Note: the PDK is modified. The flow below ran on ASAP7 with modified .lib files, in which the cells' delays, pin capacitances and power were randomly rescaled. The results are therefore not those of the original ASAP7. The other PDK files (.lef, .gds, wire RC) are unchanged.

[src/rtl/muldiv_unit_if.sv]
// Handshake/data bundle between the execute stage and the multiply/divide unit.
// The master side drives operands and MTHI/MTLO strobes; the slave side returns HI/LO and status.
interface muldiv_unit_if #(
  parameter int WIDTH = 32
);
  logic             start;
  logic             mul0_div1_sel;
  logic             is_signed;
  logic [WIDTH-1:0] a;
  logic [WIDTH-1:0] b;
  logic             wr_hi;
  logic             wr_lo;
  logic [WIDTH-1:0] wd;
  logic [WIDTH-1:0] hi;
  logic [WIDTH-1:0] lo;
  logic             busy;
  logic             done;
  logic             div_by_zero;

  modport master (
    output start, mul0_div1_sel, is_signed, a, b, wr_hi, wr_lo, wd,
    input  hi, lo, busy, done, div_by_zero
  );

  modport slave (
    input  start, mul0_div1_sel, is_signed, a, b, wr_hi, wr_lo, wd,
    output hi, lo, busy, done, div_by_zero
  );
endinterface

[src/rtl/muldiv_unit.sv]
// Iterative shift-add multiplier / restoring divider owning the HI/LO pair.
// Optional MULDIV_EARLY_ZERO_EN: trivially-zero operations skip RUN and go straight to FIX.
module muldiv_unit #(
  parameter int WIDTH = 32
) (
  input logic         clk,
  input logic         rst,
  muldiv_unit_if.slave bus
);

  localparam int CW = (WIDTH > 1) ? $clog2(WIDTH) : 1;
  localparam logic [CW-1:0]        LAST   = CW'(WIDTH - 1);
  localparam logic [CW-1:0]        CNT1   = CW'(1);
  localparam logic [WIDTH-1:0]     ZERO_W = {WIDTH{1'b0}};
  localparam logic [WIDTH-1:0]     ONES_W = {WIDTH{1'b1}};
  localparam logic [WIDTH-1:0]     ONE_W  = {{(WIDTH-1){1'b0}}, 1'b1};
  localparam logic [2*WIDTH-1:0]   ONE_2W = {{(2*WIDTH-1){1'b0}}, 1'b1};

  typedef enum logic [1:0] {
    IDLE = 2'd0,
    RUN  = 2'd1,
    FIX  = 2'd2
  } state_t;

  state_t             state_r;
  logic [CW-1:0]      cnt_r;
  logic [2*WIDTH-1:0] acc_r;
  logic [WIDTH-1:0]   mcand_r;
  logic [WIDTH-1:0]   orig_a_r;
  logic               op_div_r;
  logic               neg_q_r;
  logic               neg_r_r;
  logic               dz_r;
  logic [WIDTH-1:0]   hi_r;
  logic [WIDTH-1:0]   lo_r;
  logic               busy_r;
  logic               done_r;
  logic               dz_out_r;

  logic               a_neg_s;
  logic               b_neg_s;
  logic [WIDTH-1:0]   a_mag_s;
  logic [WIDTH-1:0]   b_mag_s;
  logic               early_s;
  logic [WIDTH:0]     mul_sum_s;
  logic [2*WIDTH-1:0] mul_next_s;
  logic [WIDTH:0]     div_shift_s;
  logic [WIDTH:0]     div_trial_s;
  logic [2*WIDTH-1:0] div_next_s;
  logic [2*WIDTH-1:0] prod_s;
  logic [WIDTH-1:0]   quo_s;
  logic [WIDTH-1:0]   rem_s;
  logic [WIDTH-1:0]   fix_hi_s;
  logic [WIDTH-1:0]   fix_lo_s;

  // Operand magnitudes and the optional trivially-zero detection at start.
  always_comb begin
    a_neg_s = bus.is_signed & bus.a[WIDTH-1];
    b_neg_s = bus.is_signed & bus.b[WIDTH-1];
    if (a_neg_s) begin
      a_mag_s = (~bus.a) + ONE_W;
    end else begin
      a_mag_s = bus.a;
    end
    if (b_neg_s) begin
      b_mag_s = (~bus.b) + ONE_W;
    end else begin
      b_mag_s = bus.b;
    end
`ifdef MULDIV_EARLY_ZERO_EN
    if (bus.mul0_div1_sel) begin
      early_s = (bus.a == ZERO_W) && (bus.b != ZERO_W);
    end else begin
      early_s = (bus.a == ZERO_W) || (bus.b == ZERO_W);
    end
`else
    early_s = 1'b0;
`endif
  end

  // One iteration step; acc_r holds {upper, lower} for both multiply and divide.
  always_comb begin
    if (acc_r[0]) begin
      mul_sum_s = {1'b0, acc_r[2*WIDTH-1:WIDTH]} + {1'b0, mcand_r};
    end else begin
      mul_sum_s = {1'b0, acc_r[2*WIDTH-1:WIDTH]};
    end
    mul_next_s  = {mul_sum_s, acc_r[WIDTH-1:1]};
    div_shift_s = {acc_r[2*WIDTH-1:WIDTH], acc_r[WIDTH-1]};
    div_trial_s = div_shift_s - {1'b0, mcand_r};
    // Bit WIDTH of the trial difference is set exactly when the subtraction underflowed.
    if (!div_trial_s[WIDTH]) begin
      div_next_s = {div_trial_s[WIDTH-1:0], acc_r[WIDTH-2:0], 1'b1};
    end else begin
      div_next_s = {div_shift_s[WIDTH-1:0], acc_r[WIDTH-2:0], 1'b0};
    end
  end

  // Sign correction and result selection applied in FIX.
  always_comb begin
    if (neg_q_r) begin
      prod_s = (~acc_r) + ONE_2W;
      quo_s  = (~acc_r[WIDTH-1:0]) + ONE_W;
    end else begin
      prod_s = acc_r;
      quo_s  = acc_r[WIDTH-1:0];
    end
    if (neg_r_r) begin
      rem_s = (~acc_r[2*WIDTH-1:WIDTH]) + ONE_W;
    end else begin
      rem_s = acc_r[2*WIDTH-1:WIDTH];
    end
    if (dz_r) begin
      fix_hi_s = orig_a_r;
      fix_lo_s = ONES_W;
    end else if (op_div_r) begin
      fix_hi_s = rem_s;
      fix_lo_s = quo_s;
    end else begin
      fix_hi_s = prod_s[2*WIDTH-1:WIDTH];
      fix_lo_s = prod_s[WIDTH-1:0];
    end
  end

  // Sequencer FSM with HI/LO, busy, done and div_by_zero registers.
  always_ff @(posedge clk) begin
    if (!rst) begin
      state_r  <= IDLE;
      cnt_r    <= {CW{1'b0}};
      acc_r    <= {(2*WIDTH){1'b0}};
      mcand_r  <= ZERO_W;
      orig_a_r <= ZERO_W;
      op_div_r <= 1'b0;
      neg_q_r  <= 1'b0;
      neg_r_r  <= 1'b0;
      dz_r     <= 1'b0;
      hi_r     <= ZERO_W;
      lo_r     <= ZERO_W;
      busy_r   <= 1'b0;
      done_r   <= 1'b0;
      dz_out_r <= 1'b0;
    end else begin
      done_r   <= 1'b0;
      dz_out_r <= 1'b0;
      case (state_r)
        IDLE: begin
          if (bus.wr_hi) hi_r <= bus.wd;
          if (bus.wr_lo) lo_r <= bus.wd;
          if (bus.start) begin
            busy_r   <= 1'b1;
            cnt_r    <= {CW{1'b0}};
            op_div_r <= bus.mul0_div1_sel;
            orig_a_r <= bus.a;
            if (early_s) begin
              state_r <= FIX;
              acc_r   <= {(2*WIDTH){1'b0}};
              neg_q_r <= 1'b0;
              neg_r_r <= 1'b0;
              dz_r    <= 1'b0;
            end else begin
              state_r <= RUN;
              neg_q_r <= a_neg_s ^ b_neg_s;
              neg_r_r <= a_neg_s;
              dz_r    <= bus.mul0_div1_sel & (bus.b == ZERO_W);
              if (bus.mul0_div1_sel) begin
                acc_r   <= {ZERO_W, a_mag_s};
                mcand_r <= b_mag_s;
              end else begin
                acc_r   <= {ZERO_W, b_mag_s};
                mcand_r <= a_mag_s;
              end
            end
          end
        end
        RUN: begin
          acc_r <= op_div_r ? div_next_s : mul_next_s;
          cnt_r <= cnt_r + CNT1;
          if (cnt_r == LAST) state_r <= FIX;
        end
        FIX: begin
          hi_r     <= fix_hi_s;
          lo_r     <= fix_lo_s;
          busy_r   <= 1'b0;
          done_r   <= 1'b1;
          dz_out_r <= dz_r;
          state_r  <= IDLE;
        end
        default: begin
          state_r <= IDLE;
          busy_r  <= 1'b0;
        end
      endcase
    end
  end

  assign bus.hi          = hi_r;
  assign bus.lo          = lo_r;
  assign bus.busy        = busy_r;
  assign bus.done        = done_r;
  assign bus.div_by_zero = dz_out_r;

endmodule

[src/flat_wrapper.sv]
// flat-port wrapper written by rule: the top's interface ports become plain ports
module muldiv_unit_flat 
#(
  parameter int WIDTH = 32
)
  (clk, rst, bus_start, bus_mul0_div1_sel, bus_is_signed, bus_a, bus_b, bus_wr_hi, bus_wr_lo, bus_wd, bus_hi, bus_lo, bus_busy, bus_done, bus_div_by_zero);
  muldiv_unit_if #(.WIDTH(WIDTH)) bus_i ();
  input logic clk;
  input logic rst;
  input wire logic [$bits(bus_i.start)-1:0] bus_start;
  input wire logic [$bits(bus_i.mul0_div1_sel)-1:0] bus_mul0_div1_sel;
  input wire logic [$bits(bus_i.is_signed)-1:0] bus_is_signed;
  input wire logic [$bits(bus_i.a)-1:0] bus_a;
  input wire logic [$bits(bus_i.b)-1:0] bus_b;
  input wire logic [$bits(bus_i.wr_hi)-1:0] bus_wr_hi;
  input wire logic [$bits(bus_i.wr_lo)-1:0] bus_wr_lo;
  input wire logic [$bits(bus_i.wd)-1:0] bus_wd;
  output wire logic [$bits(bus_i.hi)-1:0] bus_hi;
  output wire logic [$bits(bus_i.lo)-1:0] bus_lo;
  output wire logic [$bits(bus_i.busy)-1:0] bus_busy;
  output wire logic [$bits(bus_i.done)-1:0] bus_done;
  output wire logic [$bits(bus_i.div_by_zero)-1:0] bus_div_by_zero;
  assign bus_i.start = bus_start;
  assign bus_i.mul0_div1_sel = bus_mul0_div1_sel;
  assign bus_i.is_signed = bus_is_signed;
  assign bus_i.a = bus_a;
  assign bus_i.b = bus_b;
  assign bus_i.wr_hi = bus_wr_hi;
  assign bus_i.wr_lo = bus_wr_lo;
  assign bus_i.wd = bus_wd;
  assign bus_hi = bus_i.hi;
  assign bus_lo = bus_i.lo;
  assign bus_busy = bus_i.busy;
  assign bus_done = bus_i.done;
  assign bus_div_by_zero = bus_i.div_by_zero;
  muldiv_unit #(.WIDTH(WIDTH)) u_core (.clk(clk), .rst(rst), .bus(bus_i));
endmodule
[config.mk]
export PLATFORM = asap7
export DESIGN_NAME = muldiv_unit_flat
export DESIGN_NICKNAME = d
export VERILOG_FILES = /design/src/rtl/muldiv_unit_if.sv /design/src/rtl/muldiv_unit.sv /design/src/flat_wrapper.sv
export SDC_FILE = /design/constraint.sdc
export NUM_CORES = 1
export LEC_CHECK = 0
export BUFFER_PORTS_ARGS = -buffer_cell BUFx2_ASAP7_75t_R
export CORE_ASPECT_RATIO = 0.8
export CORE_MARGIN = 3
export CORE_UTILIZATION = 67
export CORNER = TC
export CTS_CLUSTER_SIZE = 28
export DETAILED_ROUTE_END_ITERATION = 10
export PLACE_DENSITY = 0.89
export SYNTH_ARGS = -nofsm -noshare
export SYNTH_HDL_FRONTEND = slang
export SYNTH_SLANG_ARGS = --single-unit
export TC_NLDM_LIB_FILES = /design/modified/asap7sc7p5t_AO_RVT_TT_nldm_211120.lib /design/modified/asap7sc7p5t_INVBUF_RVT_TT_nldm_220122.lib /design/modified/asap7sc7p5t_OA_RVT_TT_nldm_211120.lib /design/modified/asap7sc7p5t_SIMPLE_RVT_TT_nldm_211120.lib /design/modified/asap7sc7p5t_SEQ_RVT_TT_nldm_220123.lib
[constraint.sdc]
# times in ps, capacitances in fF
create_clock -name clk -period 870 [get_ports clk]
set_clock_uncertainty 20 [all_clocks]
set_input_delay 43.5 -clock clk [delete_from_list [all_inputs] [get_ports clk]]
set_output_delay 43.5 -clock clk [all_outputs]
set_load 1 [all_outputs]
[asap7_excerpts/config.mk]
# From asap7/config.mk (excerpt)
# The design's config.mk overrides what is set with ?=.
export DONT_USE_CELLS          = *x1p*_ASAP7* *xp*_ASAP7*
export DONT_USE_CELLS          += SDF* ICG*
export MIN_ROUTING_LAYER       ?= M2
export MIN_CLK_ROUTING_LAYER   ?= M4
export MAX_ROUTING_LAYER       ?= M7
[asap7_excerpts/tech.lef]
# From asap7/lef/asap7_tech_1x_201209.lef (excerpt)
LAYER M2
  TYPE ROUTING ;
  DIRECTION HORIZONTAL ;
  WIDTH 0.018 ;
  PITCH 0.045 0.036 ;
END M2
LAYER M3
  TYPE ROUTING ;
  DIRECTION VERTICAL ;
  PITCH 0.036 ;
  WIDTH 0.018 ;
END M3
LAYER M4
  TYPE ROUTING ;
  DIRECTION HORIZONTAL ;
  PITCH 0.048 ;
  WIDTH 0.024 ;
END M4
LAYER M5
  TYPE ROUTING ;
  DIRECTION VERTICAL ;
  PITCH 0.048 ;
  WIDTH 0.024 ;
END M5
LAYER M6
  TYPE ROUTING ;
  DIRECTION HORIZONTAL ;
  PITCH 0.064 ;
  WIDTH 0.032 ;
END M6
LAYER M7
  TYPE ROUTING ;
  DIRECTION VERTICAL ;
  PITCH 0.064 ;
  WIDTH 0.032 ;
  TYPE ROUTING ;
  DIRECTION VERTICAL ;
END M7
# From asap7/lef/asap7sc7p5t_28_R_1x_220121a.lef (excerpt)
SITE asap7sc7p5t
  CLASS CORE ;
  SIZE 0.054 BY 0.270 ;
END asap7sc7p5t
[asap7_excerpts/setRC.tcl]
# From asap7/setRC.tcl (excerpt)
# kohm/um and fF/um, for estimates until the routed wires are extracted.
set_layer_rc -layer M2 -resistance 4.62311E-02 -capacitance 1.84542E-01
set_layer_rc -layer M3 -resistance 3.63251E-02 -capacitance 1.53955E-01
set_layer_rc -layer M4 -resistance 2.03083E-02 -capacitance 1.89434E-01
set_layer_rc -layer M5 -resistance 1.93005E-02 -capacitance 1.71593E-01
set_layer_rc -layer M6 -resistance 1.18619E-02 -capacitance 1.76146E-01
set_layer_rc -layer M7 -resistance 1.25311E-02 -capacitance 1.47030E-01
set_wire_rc -signal -resistance 3.23151E-02 -capacitance 1.73323E-01
set_wire_rc -clock -resistance 5.13971E-02 -capacitance 1.44549E-01
[asap7_excerpts/modified/cells.lib]
/* modified .lib: these are not the original PDK's values */
/* An excerpt, not the whole library; the values are the modified ones that the flow read. Cells:
   for some kinds of gate, the type with the most instances after synthesis of run 1. It also covers
   part of the worst setup path after synthesis of run 1. Some of that path's arcs have their delay
   table, with only the index points near the path's slews and loads. Where several tables fit an
   arc's edges, the slowest sets its delay; tables that set no delay on this path are left out. The
   other tables are samples, cut to their first index points. All files have the units and
   conditions of the first. Other cells, attributes and tables are omitted. */
/* /design/modified/asap7sc7p5t_AO_RVT_TT_nldm_211120.lib (modified) */
library (asap7sc7p5t_AO_RVT_TT_nldm_211120) {
  delay_model : table_lookup;
  capacitive_load_unit (1,ff);
  leakage_power_unit : "1pW";
  time_unit : "1ps";
  voltage_unit : "1V";
  nom_voltage : 0.7;
  lu_table_template (delay_template_7x7_x1) {
    variable_1 : input_net_transition;
    variable_2 : total_output_net_capacitance;
  }
  cell (AO21x1_ASAP7_75t_R) {
    area : 0.08748;
    leakage_power () {
      value : 155.306;
    }
    pin (Y) {
      direction : output;
      function : "(A1 * A2) + (B)";
      timing () {
        related_pin : "A1";
        timing_sense : positive_unate;
        timing_type : combinational;
        cell_rise (delay_template_7x7_x1) {
          index_1 ("5, 10");
          index_2 ("0.72, 1.44");
          values ( \
            "15.6505, 18.7223", \
            "16.6904, 19.7607" \
          );
        }
      }
    }
    pin (A1) {
      direction : input;
      capacitance : 0.600507;
      rise_capacitance : 0.600507;
      fall_capacitance : 0.591277;
    }
    pin (A2) {
      direction : input;
      capacitance : 0.615622;
      rise_capacitance : 0.615622;
      fall_capacitance : 0.615179;
    }
    pin (B) {
      direction : input;
      capacitance : 0.616396;
      rise_capacitance : 0.609671;
      fall_capacitance : 0.616396;
    }
  }
}
/* /design/modified/asap7sc7p5t_INVBUF_RVT_TT_nldm_220122.lib (modified) */
library (asap7sc7p5t_INVBUF_RVT_TT_nldm_211120) {
  lu_table_template (delay_template_7x7_x1) {
    variable_1 : input_net_transition;
    variable_2 : total_output_net_capacitance;
  }
  cell (BUFx2_ASAP7_75t_R) {
    area : 0.0729;
    leakage_power () {
      value : 231.924;
    }
    pin (Y) {
      direction : output;
      function : "A";
    }
    pin (A) {
      direction : input;
      capacitance : 0.379338;
      rise_capacitance : 0.379338;
      fall_capacitance : 0.379303;
    }
  }
  cell (BUFx3_ASAP7_75t_R) {
    area : 0.08748;
    pin (Y) {
      direction : output;
      function : "A";
      timing () {
        related_pin : "A";
        timing_sense : positive_unate;
        timing_type : combinational;
        cell_fall (delay_template_7x7_x1) {
          index_1 ("5, 10, 20, 40");
          index_2 ("1.44, 2.88, 5.76, 11.52");
          values ( \
            "10.4829, 11.886, 14.254, 18.4435", \
            "11.5497, 12.9568, 15.3239, 19.5276", \
            "13.8742, 15.2689, 17.6229, 21.7199", \
            "17.784, 19.2513, 21.6833, 25.9026" \
          );
        }
      }
    }
    pin (A) {
      direction : input;
      capacitance : 0.447009;
      rise_capacitance : 0.447009;
      fall_capacitance : 0.446992;
    }
  }
  cell (INVx1_ASAP7_75t_R) {
    area : 0.04374;
    leakage_power () {
      value : 90.5511;
    }
    pin (Y) {
      direction : output;
      function : "!A";
      timing () {
        related_pin : "A";
        timing_sense : negative_unate;
        timing_type : combinational;
        cell_rise (delay_template_7x7_x1) {
          index_1 ("5, 10");
          index_2 ("0.72, 1.44, 2.88");
          values ( \
            "6.35458, 9.05395, 14.3295", \
            "8.00341, 10.6866, 15.9279" \
          );
        }
      }
    }
    pin (A) {
      direction : input;
      capacitance : 0.663323;
      rise_capacitance : 0.663323;
      fall_capacitance : 0.663022;
    }
  }
}
/* /design/modified/asap7sc7p5t_OA_RVT_TT_nldm_211120.lib (modified) */
library (asap7sc7p5t_OA_RVT_TT_nldm_211120) {
  lu_table_template (delay_template_7x7_x1) {
    variable_1 : input_net_transition;
    variable_2 : total_output_net_capacitance;
  }
  power_lut_template (power_template_7x7_x1) {
    variable_1 : input_transition_time;
    variable_2 : total_output_net_capacitance;
  }
  cell (OA211x2_ASAP7_75t_R) {
    area : 0.11664;
    leakage_power () {
      value : 272.527;
    }
    pin (Y) {
      direction : output;
      function : "(A1 * B * C) + (A2 * B * C)";
      timing () {
        related_pin : "B";
        timing_sense : positive_unate;
        timing_type : combinational;
        when : "(A1 * A2 * C)";
        cell_fall (delay_template_7x7_x1) {
          index_1 ("5, 10");
          index_2 ("1.44, 2.88");
          values ( \
            "28.7738, 32.0613", \
            "30.205, 33.52" \
          );
        }
      }
      internal_power () {
        related_pin : "C";
        when : "(!A1 * A2 * B)";
        rise_power (power_template_7x7_x1) {
          index_1 ("5, 10, 20");
          index_2 ("1.44, 2.88, 5.76");
          values ( \
            "0.207994, 0.214826, 0.223555", \
            "0.205816, 0.212802, 0.22213", \
            "0.204264, 0.210714, 0.219482" \
          );
        }
      }
    }
    pin (A1) {
      direction : input;
      capacitance : 0.507616;
      rise_capacitance : 0.502448;
      fall_capacitance : 0.507616;
    }
    pin (A2) {
      direction : input;
      capacitance : 0.537584;
      rise_capacitance : 0.537317;
      fall_capacitance : 0.537584;
    }
    pin (B) {
      direction : input;
      capacitance : 0.409564;
      rise_capacitance : 0.409564;
      fall_capacitance : 0.403051;
    }
    pin (C) {
      direction : input;
      capacitance : 0.420632;
      rise_capacitance : 0.420632;
      fall_capacitance : 0.41169;
    }
  }
}
/* /design/modified/asap7sc7p5t_SIMPLE_RVT_TT_nldm_211120.lib (modified) */
library (asap7sc7p5t_SIMPLE_RVT_TT_nldm_211120) {
  lu_table_template (delay_template_7x7_x1) {
    variable_1 : input_net_transition;
    variable_2 : total_output_net_capacitance;
  }
  power_lut_template (power_template_7x7_x1) {
    variable_1 : input_transition_time;
    variable_2 : total_output_net_capacitance;
  }
  cell (AND2x2_ASAP7_75t_R) {
    area : 0.08748;
    leakage_power () {
      value : 166.262;
    }
    pin (Y) {
      direction : output;
      function : "(A * B)";
      timing () {
        related_pin : "A";
        timing_sense : positive_unate;
        timing_type : combinational;
        cell_rise (delay_template_7x7_x1) {
          index_1 ("5, 10, 20");
          index_2 ("1.44, 2.88");
          values ( \
            "18.4443, 21.8454", \
            "19.594, 22.9849", \
            "21.7853, 25.1703" \
          );
        }
      }
    }
    pin (A) {
      direction : input;
      capacitance : 0.357661;
      rise_capacitance : 0.357661;
      fall_capacitance : 0.347876;
    }
    pin (B) {
      direction : input;
      capacitance : 0.389478;
      rise_capacitance : 0.389258;
      fall_capacitance : 0.389478;
    }
  }
  cell (MAJx2_ASAP7_75t_R) {
    area : 0.13122;
    leakage_power () {
      value : 271.365;
    }
    pin (Y) {
      direction : output;
      function : "(A * B) + (A * C) + (B * C)";
      timing () {
        related_pin : "A";
        timing_sense : positive_unate;
        timing_type : combinational;
        cell_rise (delay_template_7x7_x1) {
          index_1 ("5, 10");
          index_2 ("1.44, 2.88, 5.76");
          values ( \
            "12.6478, 14.8921, 18.7027", \
            "13.5087, 15.7486, 19.559" \
          );
        }
      }
    }
    pin (A) {
      direction : input;
      capacitance : 0.430285;
      rise_capacitance : 0.430023;
      fall_capacitance : 0.430285;
    }
    pin (B) {
      direction : input;
      capacitance : 0.811951;
      rise_capacitance : 0.805514;
      fall_capacitance : 0.811951;
    }
    pin (C) {
      direction : input;
      capacitance : 0.690487;
      rise_capacitance : 0.690487;
      fall_capacitance : 0.689888;
    }
  }
  cell (NAND2x1_ASAP7_75t_R) {
    area : 0.08748;
    leakage_power () {
      value : 170.61;
    }
    pin (Y) {
      direction : output;
      function : "(!A) + (!B)";
      timing () {
        related_pin : "B";
        timing_sense : negative_unate;
        timing_type : combinational;
        cell_rise (delay_template_7x7_x1) {
          index_1 ("5, 10, 20, 40");
          index_2 ("0.72, 1.44, 2.88");
          values ( \
            "7.32453, 9.98986, 15.0894", \
            "8.84094, 11.4567, 16.5668", \
            "11.5783, 14.5985, 19.7068", \
            "15.465, 19.5857, 26.001" \
          );
        }
      }
    }
    pin (A) {
      direction : input;
      capacitance : 0.92087;
      rise_capacitance : 0.92087;
      fall_capacitance : 0.887193;
    }
    pin (B) {
      direction : input;
      capacitance : 0.921008;
      rise_capacitance : 0.919624;
      fall_capacitance : 0.921008;
    }
  }
  cell (NOR2x1_ASAP7_75t_R) {
    area : 0.08748;
    leakage_power () {
      value : 121.453;
    }
    pin (Y) {
      direction : output;
      function : "(!A * !B)";
      timing () {
        related_pin : "A";
        timing_sense : negative_unate;
        timing_type : combinational;
        cell_rise (delay_template_7x7_x1) {
          index_1 ("5, 10");
          index_2 ("0.72, 1.44, 2.88");
          values ( \
            "9.11622, 11.872, 17.301", \
            "10.5931, 13.3707, 18.8279" \
          );
        }
      }
    }
    pin (A) {
      direction : input;
      capacitance : 1.01137;
      rise_capacitance : 0.97338;
      fall_capacitance : 1.01137;
    }
    pin (B) {
      direction : input;
      capacitance : 1.02735;
      rise_capacitance : 1.02735;
      fall_capacitance : 1.02486;
    }
  }
  cell (OR2x2_ASAP7_75t_R) {
    area : 0.08748;
    pin (Y) {
      direction : output;
      function : "(A) + (B)";
      timing () {
        related_pin : "B";
        timing_sense : positive_unate;
        timing_type : combinational;
        cell_fall (delay_template_7x7_x1) {
          index_1 ("5, 10, 20");
          index_2 ("1.44, 2.88, 5.76");
          values ( \
            "17.2826, 19.8969, 24.2071", \
            "18.315, 20.9171, 25.2448", \
            "20.7645, 23.367, 27.6984" \
          );
        }
      }
    }
    pin (A) {
      direction : input;
      capacitance : 0.461112;
      rise_capacitance : 0.450867;
      fall_capacitance : 0.461112;
    }
    pin (B) {
      direction : input;
      capacitance : 0.473895;
      rise_capacitance : 0.473895;
      fall_capacitance : 0.472799;
    }
  }
  cell (OR3x1_ASAP7_75t_R) {
    area : 0.08748;
    leakage_power () {
      value : 103.726;
    }
    pin (Y) {
      direction : output;
      function : "(A) + (B) + (C)";
      timing () {
        related_pin : "C";
        timing_sense : positive_unate;
        timing_type : combinational;
        cell_fall (delay_template_7x7_x1) {
          index_1 ("5, 10, 20");
          index_2 ("0.72, 1.44, 2.88");
          values ( \
            "21.2501, 23.9671, 28.4827", \
            "22.0962, 24.8298, 29.352", \
            "23.6835, 26.4133, 30.9167" \
          );
        }
      }
    }
    pin (A) {
      direction : input;
      capacitance : 0.538273;
      rise_capacitance : 0.538273;
      fall_capacitance : 0.536365;
    }
    pin (B) {
      direction : input;
      capacitance : 0.503286;
      rise_capacitance : 0.492986;
      fall_capacitance : 0.503286;
    }
    pin (C) {
      direction : input;
      capacitance : 0.503547;
      rise_capacitance : 0.492285;
      fall_capacitance : 0.503547;
    }
  }
  cell (OR4x1_ASAP7_75t_R) {
    area : 0.10206;
    pin (Y) {
      direction : output;
      function : "(A) + (B) + (C) + (D)";
      timing () {
        related_pin : "C";
        timing_sense : positive_unate;
        timing_type : combinational;
        cell_fall (delay_template_7x7_x1) {
          index_1 ("5, 10, 20");
          index_2 ("2.88, 5.76");
          values ( \
            "35.4564, 43.8422", \
            "36.2517, 44.6381", \
            "37.7861, 46.1804" \
          );
        }
      }
    }
    pin (A) {
      direction : input;
      capacitance : 0.542519;
      rise_capacitance : 0.542519;
      fall_capacitance : 0.539173;
    }
    pin (B) {
      direction : input;
      capacitance : 0.502188;
      rise_capacitance : 0.492377;
      fall_capacitance : 0.502188;
    }
    pin (C) {
      direction : input;
      capacitance : 0.498477;
      rise_capacitance : 0.488696;
      fall_capacitance : 0.498477;
    }
    pin (D) {
      direction : input;
      capacitance : 0.516181;
      rise_capacitance : 0.504861;
      fall_capacitance : 0.516181;
    }
  }
  cell (XNOR2x2_ASAP7_75t_R) {
    area : 0.16038;
    leakage_power () {
      value : 234.172;
    }
    pin (Y) {
      direction : output;
      function : "(A * B) + (!A * !B)";
      timing () {
        related_pin : "B";
        timing_sense : negative_unate;
        timing_type : combinational;
        when : "!A";
        cell_fall (delay_template_7x7_x1) {
          index_1 ("10, 20, 40");
          index_2 ("1.44, 2.88, 5.76");
          values ( \
            "28.1343, 30.9945, 35.6924", \
            "30.2082, 33.0876, 37.7791", \
            "33.3078, 36.1834, 40.8712" \
          );
        }
      }
      internal_power () {
        related_pin : "B";
        when : "!A";
        rise_power (power_template_7x7_x1) {
          index_1 ("5, 10");
          index_2 ("1.44, 2.88");
          values ( \
            "0.367268, 0.373147", \
            "0.364299, 0.369934" \
          );
        }
      }
    }
    pin (A) {
      direction : input;
      capacitance : 1.02129;
      rise_capacitance : 1.01681;
      fall_capacitance : 1.02129;
    }
    pin (B) {
      direction : input;
      capacitance : 0.987365;
      rise_capacitance : 0.987365;
      fall_capacitance : 0.877559;
    }
  }
}
/* /design/modified/asap7sc7p5t_SEQ_RVT_TT_nldm_220123.lib (modified) */
library (asap7sc7p5t_SEQ_RVT_TT_nldm_220123) {
  lu_table_template (delay_template_7x7) {
    variable_1 : input_net_transition;
    variable_2 : total_output_net_capacitance;
  }
  power_lut_template (passive_power_template_7x1) {
    variable_1 : input_transition_time;
  }
  cell (DFFHQNx1_ASAP7_75t_R) {
    area : 0.2916;
    leakage_power () {
      value : 392.85;
    }
    pin (QN) {
      direction : output;
      function : "IQN";
      timing () {
        related_pin : "CLK";
        timing_sense : non_unate;
        timing_type : rising_edge;
        cell_rise (delay_template_7x7) {
          index_1 ("5, 10");
          index_2 ("0.72, 1.44, 2.88");
          values ( \
            "26.7248, 29.5023, 34.0261", \
            "27.7084, 30.4891, 35.0138" \
          );
        }
      }
    }
    pin (CLK) {
      direction : input;
      capacitance : 0.356052;
      rise_capacitance : 0.35585;
      fall_capacitance : 0.356052;
      internal_power () {
        when : "(!D * !QN)";
        fall_power (passive_power_template_7x1) {
          index_1 ("5, 10, 20");
          values ( \
            "0.648436, 0.644558, 0.637892" \
          );
        }
      }
    }
    pin (D) {
      direction : input;
      capacitance : 0.419117;
      rise_capacitance : 0.419117;
      fall_capacitance : 0.41678;
    }
    ff (IQN,IQNN) {
      clocked_on : "CLK";
      next_state : "!D";
    }
  }
}
(results with the modified .lib)
# == Use of the excerpt's cells after synthesis of run 1 ==
# synth_cells_by_type
cell,n,total_area_um2
AO21x1,226,19.770
OA211x2,220,25.661
INVx1,218,9.535
BUFx2,214,15.601
DFFHQNx1,206,60.070
XNOR2x2,206,33.038
NAND2x1,179,15.659
AND2x2,159,13.909
OR3x1,87,7.611
NOR2x1,80,6.998
OR2x2,63,5.511
MAJx2,38,4.986
BUFx3,16,1.400
OR4x1,11,1.123
types not in the excerpt (33),589,71.777
total,2512,292.650

# == Cell delays on the worst setup path before layout of run 1 ==
# Ideal clock, no wire load.
# synth_path_start
path_type,input-to-reg
input_arrival_ps,43.5
# synth_path_arcs
cell,arc,edges,in_slew_ps,load_cap_fF,cell_delay_ps
BUFx3,A -> Y,fall -> fall,0.0,3.63,11.4
OR5x1,A -> Y,fall -> fall,8.1,1.93,33.7
OR5x1,D -> Y,fall -> fall,19.0,0.45,34.9
BUFx3,A -> Y,fall -> fall,10.7,4.18,14.2
OR4x1,C -> Y,fall -> fall,8.9,4.03,39.4
OR5x1,E -> Y,fall -> fall,27.4,1.42,41.1
NAND2x1,B -> Y,fall -> rise,16.4,0.99,11.7
XNOR2x2,B -> Y,rise -> fall,14.7,0.95,28.1
OR2x2,B -> Y,fall -> fall,8.2,0.40,16.1
OA211x2,B -> Y,fall -> fall,5.9,0.50,26.9
OR3x1,C -> Y,fall -> fall,10.1,0.40,20.9
OA211x2,B -> Y,fall -> fall,7.5,0.42,27.1
# synth_capture
arrival_ps,349.0
required_time_ps,846.5
slack_ps,497.6

(results with the modified .lib)
==> metrics list, run 1 <==
- Worst skew pair latency: just under 50 ps
* Detail Route M3 WL: approximately 3700 um
- After routing the design area is 298 um^2.
- Synthesis instantiated 47 different standard cells from the library.
- CTS tree: built
- By area, the combinational part of the netlist is dominated by compound AO/OA/AOI/OAI gates.
- Of all nets on the critical path, the largest fanout is 66.
- Summed over all nets, the half-perimeter wirelength after detailed placement is about 6700 um.
* Setup-failing EPs final: 0
- Before antenna repair, the detailed router went through 4 iterations.
- The flow ran to the end, and the final reports show no timing, DRC or antenna violations.
* H-Tree Depth: 1
- Summing the areas of all fa, ha and maj instances in the mapped netlist gives between 1.5 and 2% of the synthesized area.
- For the pin with the worst max-slew slack, the measured transition is about 260 ps.
- Instance count of the mapped netlist: 2512
- The final route contains ~25000 vias.
- The most used flip-flop cell after synthesis is DFFHQNx1_ASAP7_75t_R.
- Portion of total power attributed to combinational logic: a little over a third
- Synthesized-area fraction occupied by xor and xnor cells: 15.0%
- Length of routed M4 wiring: around 1900 um
* Share of power burned in the clock network: about a quarter
- Row count: just under 70
* Syn-to-layout area delta: 1.68%
* Final Total Pwr: 0.996 mW
* Maximum number of pins on one net before global-route repair: 129
- The floorplan step set the die width to between 20 and 30 um.
* First-iteration detailed-routing DRC count: around 800
* Multi-input logic area: approximately 210 um^2
* Layout cell share with drive strength beyond 1: 44.6%
- Critical path startpoint category: register
- Worst R2R Setup Slack: about 370 ps
- Sw Pwr: just under 0.3 mW
- The critical path starts at u_core.state_r[0]$_SDFFE_PN0P_.
- Cell at the root of the clock tree: BUFx8_ASAP7_75t_R
- Postcts setup bufs: 0
- Cell internal power dissipation: ~0.7 mW
- In this run the standard cell core region covers between 400 and 500 um^2.
- Category of the worst setup path capture point: register
- Post-cts resize count: 0
- In this run switching power makes up between 20 and 30% of total power.
* End of the worst register-to-register path: u_core.mcand_r[31]$_SDFFE_PN0P_
- RSZ-0062 raised after global routing: false
- STA puts the critical path data arrival time at 518 ps.
* Worst setup path end: u_core.mcand_r[31]$_SDFFE_PN0P_
* Peak ir drop on the vdd network: just over 2000 uV
- Area of placed instances: 292 um^2
- Routability-driven placement finished with a final weighted congestion of roughly 0.67.
- The number of global-route vias before repair is ~21000.
- In this run the cell area of the synthesized design comes to 293 um^2.
- Clock tree sinks: 206
* Final TNS setup: 0 ps
- Die Span Y: approximately 25 um
- For this design the static power due to leakage is 404 nW.
- In this run the worst hold path is classified as in -> reg.
- Pwr/cell area: roughly 3300 nW/um^2
- Maximum root-to-sink buffer count: 3
- Residual DRC: 0
- The worst pin sits at a relative slew slack of 20.3%.
* Via density: ~9.6
- Cell taking the most area after synthesis: DFFHQNx1_ASAP7_75t_R
- Registers take ~60 um^2.
- For this run, the top clock speed supported by timing is around 2000 MHz.
- The average instance in the mapped netlist occupies 0.117 um^2.
- Portion of the post-synthesis area used by sequential elements: 20.5%
- Total placed cells including tap cells: about 2600
* Final hold violation count: 0
- Summed over all layers, the global routing overflow is 0.
- Number of filler cells placed in the layout: about 2100
- For this block, the routed nets add up to around 8700 um of wire.
* Area share of and/or/nand/nor cells after synthesis: between 20% and 30%
* Post-DRT Antenna Nets: 0
- Synthesis produced a netlist with a net count of about 2600.
* Total track usage: 13.4%
- Starting density of the core: about two thirds
* Share of flip-flops with an asynchronous set or reset: 0%
- After detailed routing, the wire length on M2 is ~2600 um.
- Post-route clock period utilization: 57.0%
* Top-Level Pins: 170
- The repair_antennas step left the layout with diodes totalling 0.
- Die area: around 730 um^2
- Across the run, the number of max-cap violations was 0.
- Portion of synthesized cell area occupied by the leading cell type: between 20% and 30%
- Share of the synthesized area in compound gates (AO/OA/AOI/OAI): between 20 and 30%
- Total number of nets in the final design: approximately 2600
- Top area cells in the synthesized netlist: DFFHQNx1_ASAP7_75t_R (21%), XNOR2x2_ASAP7_75t_R (11%), OA211x2_ASAP7_75t_R (8.8%), AO21x1_ASAP7_75t_R (6.8%), NAND2x1_ASAP7_75t_R (5.4%)
- Post-layout instance count excluding filler cells: between 2000 and 3000
- Hold repair after CTS inserted 0 buffers.
* Global-route wire length before repair: 12400 um
- # port buffers: around 170
* Flip-flop and latch count after synthesis: between 200 and 250
- The number of cells on the worst reg-to-reg path is 7.
* Final core area utilization: between 60% and 70%
- WS Path Type: reg -> reg
- Yosys warnings: 1
* Clock-pin slew of the registers on the worst-case setup and hold paths: 11 ps
- The worst register-to-register path begins at u_core.state_r[0]$_SDFFE_PN0P_.
- Share of power burned in registers: 38.9%
- TritonCTS buffer count: 15
- Number of max-slew violations in the final report: 0
- Min Tclk post-route: just under 500 ps
* Req. time, crit path: 892 ps
- Detail-routed net length per standard cell: approximately 3.3 um
-- power by group through the flow --
stage	Sequential [mW]	Clock (mW)	Combinational (mW)
4_1_cts	0.387	0.243	0.355
3_5_place_dp	0.393	0	0.353
3_3_place_gp	0.392	0	0.349
6_report	0.387	0.246	0.362
2_1_floorplan	0.369	0	0.326
5_1_grt	0.388	0.250	0.370
-- kinds of logic (layout without fill, tap and decap cells) --
| family | Yosys count | in the layout |
|---|---|---|
| AO/OA/AOI/OAI | 776 | 776 |
| XOR/XNOR | 272 | 272 |
| adder cells (fa/ha/maj) | 40 | 40 |
| buffers and inverters | 455 | 424 |
| flip-flops | 206 | 206 |
| AND/OR/NAND/NOR | 763 | 763 |
-- state kept, by name, indices dropped and copies added (netlist names) --
signal and cells:
u_core.acc_r 64, u_core.bus.busy 1, u_core.bus.div_by_zero 1, u_core.bus.done 1, u_core.bus.hi 32, u_core.bus.lo 32
u_core.cnt_r 5, u_core.dz_r 1, u_core.mcand_r 32, u_core.neg_q_r 1, u_core.neg_r_r 1, u_core.op_div_r 1
u_core.orig_a_r 32, u_core.state_r 2
-- worst min path at each step --
stage	startpoint	to	slack (ps)	cells after the start
final	bus_a[10]	u_core.orig_a_r[10]$_SDFFE_PN0P_	3	2
after global routing	bus_a[15]	u_core.orig_a_r[15]$_SDFFE_PN0P_	1	2
after CTS	bus_a[10]	u_core.orig_a_r[10]$_SDFFE_PN0P_	4	2
after detailed placement	u_core.cnt_r[4]$_SDFFE_PN0P_	u_core.state_r[1]$_SDFFE_PN0P_	24	2
after global placement	u_core.cnt_r[4]$_SDFFE_PN0P_	u_core.state_r[1]$_SDFFE_PN0P_	23	2
after floorplan	u_core.cnt_r[4]$_SDFFE_PN0P_	u_core.state_r[1]$_SDFFE_PN0P_	22	2
-- worst max-delay path: stages (launching register included) --
cell and delay [ps]:
DFFHQNx1_ASAP7_75t_R 61, INVx1_ASAP7_75t_R 47, NAND2x1_ASAP7_75t_R 80, NAND2x1_ASAP7_75t_R 91, BUFx3_ASAP7_75t_R 48, AO21x1_ASAP7_75t_R 42
AO21x1_ASAP7_75t_R 20, OA211x2_ASAP7_75t_R 29
-- final cells by class --
cell class              instances  share of cell area, %
clock inverters                 6                  0.167
clock buffers                  19                   1.61
flip-flops and latches        206                   20.2
inverters                     220                   3.25
well taps                     136                   1.33
multi-input cells            1851                   69.0
repair buffers                179                   4.45
-- Yosys cell counts, types with 3 or more instances --
cell type / count
AND2x2_ASAP7_75t_R: 159
AND3x1_ASAP7_75t_R: 93
AND4x1_ASAP7_75t_R: 46
AND5x1_ASAP7_75t_R: 23
AO211x2_ASAP7_75t_R: 3
AO21x1_ASAP7_75t_R: 226
AO221x1_ASAP7_75t_R: 38
AO222x2_ASAP7_75t_R: 16
AO22x1_ASAP7_75t_R: 12
AO32x1_ASAP7_75t_R: 30
AOI211x1_ASAP7_75t_R: 11
AOI21x1_ASAP7_75t_R: 28
AOI221x1_ASAP7_75t_R: 5
BUFx2_ASAP7_75t_R: 214
BUFx3_ASAP7_75t_R: 16
BUFx4f_ASAP7_75t_R: 3
DFFHQNx1_ASAP7_75t_R: 206
INVx1_ASAP7_75t_R: 218
MAJx2_ASAP7_75t_R: 38
NAND2x1_ASAP7_75t_R: 179
NAND3x1_ASAP7_75t_R: 6
NOR2x1_ASAP7_75t_R: 80
OA211x2_ASAP7_75t_R: 220
OA21x2_ASAP7_75t_R: 123
OA222x2_ASAP7_75t_R: 4
OA22x2_ASAP7_75t_R: 9
OAI21x1_ASAP7_75t_R: 41
OR2x2_ASAP7_75t_R: 63
OR3x1_ASAP7_75t_R: 87
OR4x1_ASAP7_75t_R: 11
OR5x1_ASAP7_75t_R: 13
XNOR2x1_ASAP7_75t_R: 14
XNOR2x2_ASAP7_75t_R: 206
XOR2x2_ASAP7_75t_R: 51
-- metrics by stage --
stage | hold WS (ps) | setup slack, ps
4_1_cts | 3.92 | 398
6_report | 3.47 | 374
2_1_floorplan | 21.5 | 498
3_3_place_gp | 23.1 | 405
3_5_place_dp | 23.7 | 402
5_1_grt | 1.38 | 374
-- cell usage in the layout (no fill, tap or decap), drive strengths merged, types with 13 or more instances in the layout --
| master | netlist | layout |
|---|---|---|
| AO221 | 39 | 39 |
| DFFHQN | 206 | 206 |
| OA211 | 220 | 220 |
| OA21 | 123 | 123 |
| AOI21 | 28 | 28 |
| OR3 | 87 | 87 |
| BUF | 235 | 198 |
| AO222 | 16 | 16 |
| AND3 | 93 | 93 |
| OR5 | 13 | 13 |
| NOR2 | 80 | 80 |
| XNOR2 | 220 | 220 |
| OAI21 | 41 | 41 |
| OR2 | 63 | 63 |
| AO32 | 30 | 30 |
| AND2 | 159 | 159 |
| AO21 | 227 | 227 |
| AND4 | 47 | 47 |
| XOR2 | 52 | 52 |
| INV | 220 | 226 |
| AND5 | 23 | 23 |
| NAND2 | 179 | 179 |
| MAJ | 38 | 38 |
-- metal layers --
| layer | part of all wire (%) | track usage [%] |
|---|---|---|
| M7 | 0.14 | 0.170 |
| M6 | 0.30 | 0.108 |
| M5 | 4.3 | 3.44 |
| M4 | 22 | 6.58 |
| M3 | 43 | 24.5 |
| M2 | 30 | 31.1 |
(Power assumes the default switching activity.)
==> inputs of run 2 (changes only) <==
--- a/config.mk
+++ b/config.mk
@@ -8,11 +8,11 @@
 export BUFFER_PORTS_ARGS = -buffer_cell BUFx2_ASAP7_75t_R
 export CORE_ASPECT_RATIO = 0.8
 export CORE_MARGIN = 3
-export CORE_UTILIZATION = 67
+export CORE_UTILIZATION = 62
 export CORNER = TC
 export CTS_CLUSTER_SIZE = 28
 export DETAILED_ROUTE_END_ITERATION = 10
-export PLACE_DENSITY = 0.89
+export PLACE_DENSITY = 0.84
 export SYNTH_ARGS = -nofsm -noshare
 export SYNTH_HDL_FRONTEND = slang
 export SYNTH_SLANG_ARGS = --single-unit
==> constraint.sdc (replaced) <==
# times in ps, capacitances in fF
create_clock -name clk -period 490 [get_ports clk]
set_clock_uncertainty 20 [all_clocks]
set_input_delay 24.5 -clock clk [delete_from_list [all_inputs] [get_ports clk]]
set_output_delay 24.5 -clock clk [all_outputs]
set_load 1 [all_outputs]
(results with the modified .lib)
==> run 2 against run 1 <==
  * The run now ends with slew limit unresolved
  * Final cell count grew 4.0%
  * Worst setup slack worse by 310 ps
  * Non-clock buffer count rose by 100
  * Clock-buffer cell count rose by 1
  * Maximum frequency up 16%
  * Register-to-register slack worse by 310 ps
  * Die area increased by 6.2%
  * Utilization down 3.7 points
  * Sequential share of layout area is 0.53 points lower
  * Critical endpoint is now u_core.acc_r[37]$_SDFFE_PN0P_
  * Largest power group unchanged
  * Highest routed layer is now M6
==> metrics list, run 2 (synthesis results as in run 1) <==
- Of the cells placed in the final design, the portion with a size suffix greater than 1 is between 40 and 50%.
- The worst setup path is launched from a register.
- The count of pins over their slew limit is 66.
- The largest individual stage delay along the critical path comes from the cell DFFHQNx1_ASAP7_75t_R.
* Clock tree sinks: around 210
- Total track usage: around an eighth
- Highest-count cells in the layout ignoring fill and taps: BUFx2_ASAP7_75t_R (240), AO21x1_ASAP7_75t_R (226), OA211x2_ASAP7_75t_R (220), INVx1_ASAP7_75t_R (217)
- Post-route clock period utilization: approximately 87%
* Number of filler cells placed in the layout: between 2000 and 2500
* Timing-limited maximum frequency: ~2300 MHz
* Die Span Y: approximately 25 um
* Critical Path Max Stage Delay: approximately 50 ps
- Sequential cell area: 60.1 um^2
- Worst skew pair latency: approximately 50 ps
- Final core area utilization: roughly two thirds
- In this run, placement finished with an instance count of 2629.
- 0 antenna diodes ended up in the layout.
- Min Tclk post-route: 428 ps
* Final setup slack of the worst path: between 60 and 70 ps
- During placement, the flow inserted port buffers numbering 169.
- The library cell used most frequently in the layout, excluding fill and tap cells, is BUFx2_ASAP7_75t_R.
- In the routed layout, each cell is associated on average with a via count of roughly 9.3.
- Req. time, crit path: 514 ps
- The final reports fail on slew limit.
- At the pin with the least slew margin, the transition time is between 400 and 500 ps.
- WS Path Type: reg -> reg
- Die width: 30.3 um
* Final hold violation count: 0
- After the first detailed-routing iteration, the DRC count stood at between 700 and 800.
* Post-DRT Antenna Nets: 0
- Data arrival time at the worst-slack endpoint: approximately 450 ps
- The congestion estimate from routability-driven global placement came to approximately 0.66.
- The initial utilization of the core area, before any placement, comes to a little over three fifths.
- Dominant cell type by count on the critical path: AO21x1_ASAP7_75t_R
* Global Route M3 Usage: 23.9%
* Area of placed instances: 295 um^2
- TritonCTS created 15 clock buffers.
- Power comes to approximately 1.8 mW.
- Sum of overflow across all layers after global routing: 0
- On the final layout, the worst hold slack is ~2.1 ps.
- Leakage dissipation: 421 nW
* Pwr/cell area: approximately 5800 nW/um^2
- Maximum number of pins on one net before global-route repair: 154
- H-Tree Depth: 1
- After detailed routing, the number of remaining DRC violations is 0.
- Final routed wirelength across all metal layers: between 8000 and 9000 um
* Total number of nets in the final design: about 2700
* Multi-input logic area: 205 um^2
- Path type of the worst min-delay path: in -> reg
- The tree is rooted in a BUFx8_ASAP7_75t_R.
- Post-layout instance count excluding filler cells: roughly 2700
- Pin placement for this block handled 170 I/O pins.
- Die area: between 700 and 800 um^2
- Detail-routed net length per standard cell: 3.24 um
* Vias after detailed routing: 25300
- The wire-length estimate of the detail-placed layout is 6800 um.
- The finished cells cover roughly 300 um^2.
* Setup-failing EPs final: 0
- Critical register-to-register path startpoint: u_core.acc_r[56]$_SDFFE_PN0P_
- Clock-pin slew of the registers on the worst-case setup and hold paths: between 9 and 10 ps
* Global Route M2 Usage: between 20% and 30%
- The first global-routing pass estimated 12700 um of wire.
* Vias in the first global route: 21100
* Area of the core: around 460 um^2
- Max-cap violations in this run came to 0.
* Final TNS setup: 0 ps
- From synthesis to final layout, the design area changed by 4.42%.
- List of cells traversed by the critical path: INVx1, OA211x2, AO21x1, AO21x1, AO221x1, AO221x2, XNOR2x1, BUFx3, AND2x2, XNOR2x2, AO222x2
- Setup WS pre-CTS: 79.7 ps
* Status: complete, but fails checks
- Number of search-and-repair iterations in the first detailed-routing pass: 4
- Category of the worst setup path capture point: register
- The register with the most flip-flops in the layout has between 60 and 70 of them.
* Peak ir drop on the vdd network: about 2600 uV
- Worst-path fanout max: 33
- Post-cts resize count: 0
- TritonCTS built the clock tree.
* Row count: 71
* Worst setup path startpoint: u_core.acc_r[56]$_SDFFE_PN0P_
* RSZ-0062 raised after global routing: false
- The register with the most flip-flops in the final layout is u_core.acc_r.
* Maximum root-to-sink buffer count: 3
- Most congested layer reported by global routing: M2
- Global routing used around 7.0% of the available M4 tracks.
- Headroom to the max-slew limit came out at -27.0%.
* Start point of the worst min-delay path: bus_wd[12]
## run 2: cell types whose count changed in the layout (fill, tap and decap cells not counted), sizes merged
cell | before | now
BUF | 198 | 299
INV | 226 | 224
## run 2: worst paths after layout
check	to	slack [ps]	cells past startpoint
max	u_core.acc_r[37]$_SDFFE_PN0P_	62	11
min	u_core.bus.lo[12]$_SDFFE_PN0P_	2	3
max reg2reg	u_core.acc_r[37]$_SDFFE_PN0P_	62	11
min reg2reg	u_core.bus.hi[13]$_SDFFE_PN0P_	23	2
## run 2: layout make-up
| type | count | share of cell area [%] |
|---|---|---|
| inverter | 220 | 3.16 |
| sequential | 206 | 19.7 |
| multi-input combinational | 1851 | 67.2 |
| tap | 142 | 1.35 |
| timing repair buffer | 279 | 6.97 |
| clock buffer | 20 | 1.59 |
| clock inverter | 4 | 0.0763 |
## run 2: report_power, final
part | switching [mW] | internal (mW) | leakage, nW
logic | 0.303 | 0.358 | 329
registers | 0.0589 | 0.627 | 79.1
clock network | 0.158 | 0.273 | 12.9
## run 2: worst max-delay path, delay by kind of cell, from the launching register on
family                 cells  cell delay, ps
buffers and inverters      2              63
XOR/XNOR                   2              40
AO/OA/AOI/OAI              6             202
AND/OR/NAND/NOR            1              33
flip-flops                 1              50
## run 2: layer usage
layer  wire length [um]  vias up
M4                 1940      251
M5                  327       19
M3                 3810     2820
M6                   13        0
M2                 2720    13400
M1                    -     8878
M7                    0        -
## run 2: what timing repair did
item	4_1_cts	5_1_grt
setup buffers	0	0
endpoints found under the hold margin	38	0
hold buffers	69	0
==> inputs of run 3 (changes only) <==
--- a/config.mk
+++ b/config.mk
@@ -7,7 +7,7 @@
 export LEC_CHECK = 0
 export BUFFER_PORTS_ARGS = -buffer_cell BUFx2_ASAP7_75t_R
 export CORE_ASPECT_RATIO = 0.8
-export CORE_MARGIN = 3
+export CORE_MARGIN = 0.75
 export CORE_UTILIZATION = 62
 export CORNER = TC
 export CTS_CLUSTER_SIZE = 28
==> constraint.sdc (replaced) <==
# times in ps, capacitances in fF
create_clock -name clk -period 490 [get_ports clk]
set_clock_uncertainty 20 [all_clocks]
set_input_delay 147 -clock clk [delete_from_list [all_inputs] [get_ports clk]]
set_output_delay 147 -clock clk [all_outputs]
set_load 1 [all_outputs]
(results with the modified .lib)
==> run 3 against run 2 <==
  * The run now ends clean
  * Flip-flop and latch count did not move
  * Combinational power fell by 1%
  * Non-clock buffer count fell by 47
  * Critical path type is now in -> reg
  * Highest routed layer unchanged
==> metrics list, run 3 (synthesis results as in run 1) <==
- Number of search-and-repair iterations in the first detailed-routing pass: 4
* Postcts setup bufs: 0
- Using the TritonRoute via totals, the vias-per-cell ratio works out to ~9.3.
* Status: finished clean
- In this run the static leakage power is 419 nW.
- For the worst setup path, the data required time is between 500 and 600 ps.
- Multi-input logic area: about 210 um^2
- At the end of the flow, the number of nets in the layout was between 2000 and 3000.
* Detail-routed net length per standard cell: between 3 and 4 um
- In this run the critical register-to-register path is launched from u_core.mcand_r[0]$_SDFFE_PN0P_.
* Worst skew pair latency: between 40 and 50 ps
- Before CTS, the worst setup slack after placement is roughly 14 ps.
- Vias in the first global route: roughly 21000
- Of all nets on the critical path, the largest fanout is 4.
- Final hold violation count: 0
- Dominant cell type by count on the critical path: OR5x1_ASAP7_75t_R
- For this design the ratio of total power to cell area is between 5000 and 6000 nW/um^2.
- Worst R2R Setup Slack: between 50 and 60 ps
- WS Path Type: in -> reg
* Cell at the root of the clock tree: BUFx8_ASAP7_75t_R
* H-Tree Depth: 1
- Die area: around 540 um^2
* End of the worst register-to-register path: u_core.acc_r[37]$_SDFFE_PN0P_
- The worst setup path is launched from an input pin.
* Final routed wirelength across all metal layers: 8410 um
* Worst slew margin relative to its limit: 45.5%
* Number of buffer and inverter instances along the worst setup path: 1
- Slowest-stage cell, CP: OR5x1_ASAP7_75t_R
- First-iteration detailed-routing DRC count: 818
- CTS tree: built
* Highest-count cells in the layout ignoring fill and taps: AO21x1_ASAP7_75t_R (226), OA211x2_ASAP7_75t_R (220), INVx1_ASAP7_75t_R (217), XNOR2x2_ASAP7_75t_R (206), DFFHQNx1_ASAP7_75t_R (206)
- Area of the core: 465 um^2
* Peak ir drop on the vdd network: 2850 uV
- The critical path goes through BUFx2, OR5x1, OR5x1, OR4x1, OR5x1, NAND2x1, XNOR2x2, OR2x2, OA211x2, OR3x1, OA211x2.
* Final setup slack of the worst path: around 56 ps
- Tracing the worst setup path back leads to its startpoint at bus_a[3].
- Post-cts resize count: 0
- Vias after detailed routing: between 20000 and 25000
* Largest register by flop count: u_core.acc_r
- STA classifies the critical path endpoint as a register.
- Summed over all nets, the half-perimeter wirelength after detailed placement is roughly 6600 um.
- After layout, the worst path uses 88.6% of the clock period.
* # port buffers: around 170
- In this run the worst setup path terminates at u_core.acc_r[29]$_SDFFE_PN0P_.
* Final Total Pwr: ~1.8 mW
- Sum of overflow across all layers after global routing: 0
* Number of max-slew violations in the final report: 0
- The area growth from synthesis to layout is 3.25%.
- Clock tree sinks: between 200 and 250
- Setup-failing EPs final: 0
- Final RePlAce weighted congestion: between 0.6 and 0.7
- The first global-routing pass estimated approximately 12000 um of wire.
- For this design the top-level I/O count stands at 170.
- Number of cells on the critical path: 11
- Die Span Y: ~21 um
- For the finished layout, the period the worst path requires is 434 ps.
* Layout cell share with drive strength beyond 1: between 40 and 50%
- Registers take 60.1 um^2.
- Measured along the x axis, the die boundary spans 25.8 um.
* Starting density of the core: between 60% and 70%
- Worst-Margin Slew: around 170 ps
- Counting the fill cells in the layout gives 2364.
- Post-DRT Antenna Nets: 0
* Hold buffer count at CTS: 0
* TritonCTS buffer count: 15
- Final TNS setup: 0 ps
* Critical Path Max Stage Delay: between 40 and 50 ps
* Top delay family on crit path: simple AND/OR/NAND/NOR gates
- Max FFs per register: between 60 and 70
* Maximum number of pins on one net before global-route repair: a little over 80
* Row count: 71
* Register-to-Register Path Depth: 12
- RSZ-0062 raised after global routing: false
- Clock-pin slew of the registers on the worst-case setup and hold paths: ~8.7 ps
* Residual DRC: 0
* Total track usage: between 10% and 20%
- Timing-limited maximum frequency: 2300 MHz
- Commonest non-fill, non-tap cell in the layout: AO21x1_ASAP7_75t_R
- The clock passes through at most 3 buffers.
- Data arrives at the worst endpoint at between 400 and 500 ps.
- Number of maximum-capacitance constraint violations: 0
- Path type of the worst min-delay path: reg -> reg
* Worst Hold Margin: roughly 23 ps
* Antenna cells: 0
[run 3: cell count changes in the layout (fill, tap and decap cells not counted), sizes merged]
cell,delta
INV,+1
BUF,-48
[run 3: how the worst min path moves through the flow]
| stage | startpoint | endpoint | cells after the start |
|---|---|---|---|
| after floorplan | u_core.cnt_r[4]$_SDFFE_PN0P_ | u_core.state_r[1]$_SDFFE_PN0P_ | 2 |
| after global placement | u_core.cnt_r[4]$_SDFFE_PN0P_ | u_core.state_r[1]$_SDFFE_PN0P_ | 2 |
| after detailed placement | u_core.bus.hi[10]$_SDFFE_PN0P_ | u_core.bus.hi[10]$_SDFFE_PN0P_ | 2 |
| after CTS | u_core.cnt_r[4]$_SDFFE_PN0P_ | u_core.state_r[1]$_SDFFE_PN0P_ | 2 |
| after global routing | u_core.bus.hi[18]$_SDFFE_PN0P_ | u_core.bus.hi[18]$_SDFFE_PN0P_ | 2 |
| final | u_core.bus.hi[10]$_SDFFE_PN0P_ | u_core.bus.hi[10]$_SDFFE_PN0P_ | 2 |
[run 3: worst min-delay path: cells and delay by family (launching register included)]
family	cells	cell delay [ps]
compound gates	1	17
buf+inv	1	7
flops	1	27
[run 3: final cells by class]
type / instances / area share [%]
Clock buffer: 19 / 1.57
Timing Repair Buffer: 232 / 5.90
Multi-Input combinational cell: 1851 / 68.0
Inverter: 220 / 3.20
Sequential cell: 206 / 19.9
Clock inverter: 5 / 0.121
Tap cell: 142 / 1.37
[run 3: layer usage]
metal / global-route usage, % / vias to the layer above / wire length, um / share of wire (%)
M3: 33.5 / 2825 / 3690 / 44
M6: 0 / 0 / 8 / 0.095
M4: 9.57 / 262 / 1800 / 21
M7: 0 / - / 0 / 0
M2: 42.6 / 13000 / 2690 / 32
M1: - / 8782 / - / -
M5: 2.86 / 8 / 221 / 2.6
[run 3: metrics by stage]
| stage | area, um^2 | util (%) | instances |
|---|---|---|---|
| 2_1_floorplan | 293 | - | 2512 |
| 3_3_place_gp | 297 | 63.9 | 2651 |
| 3_5_place_dp | 297 | 63.9 | 2651 |
| 4_1_cts | 302 | 65.0 | 2675 |
| 5_1_grt | 302 | 65.0 | 2675 |
| 6_report | 302 | 65.0 | 2675 |
[run 3: power breakdown]
group	switching, mW	leakage [nW]	internal, mW
logic	0.304	327	0.349
clock network	0.161	13.0	0.270
registers	0.0552	79.1	0.627
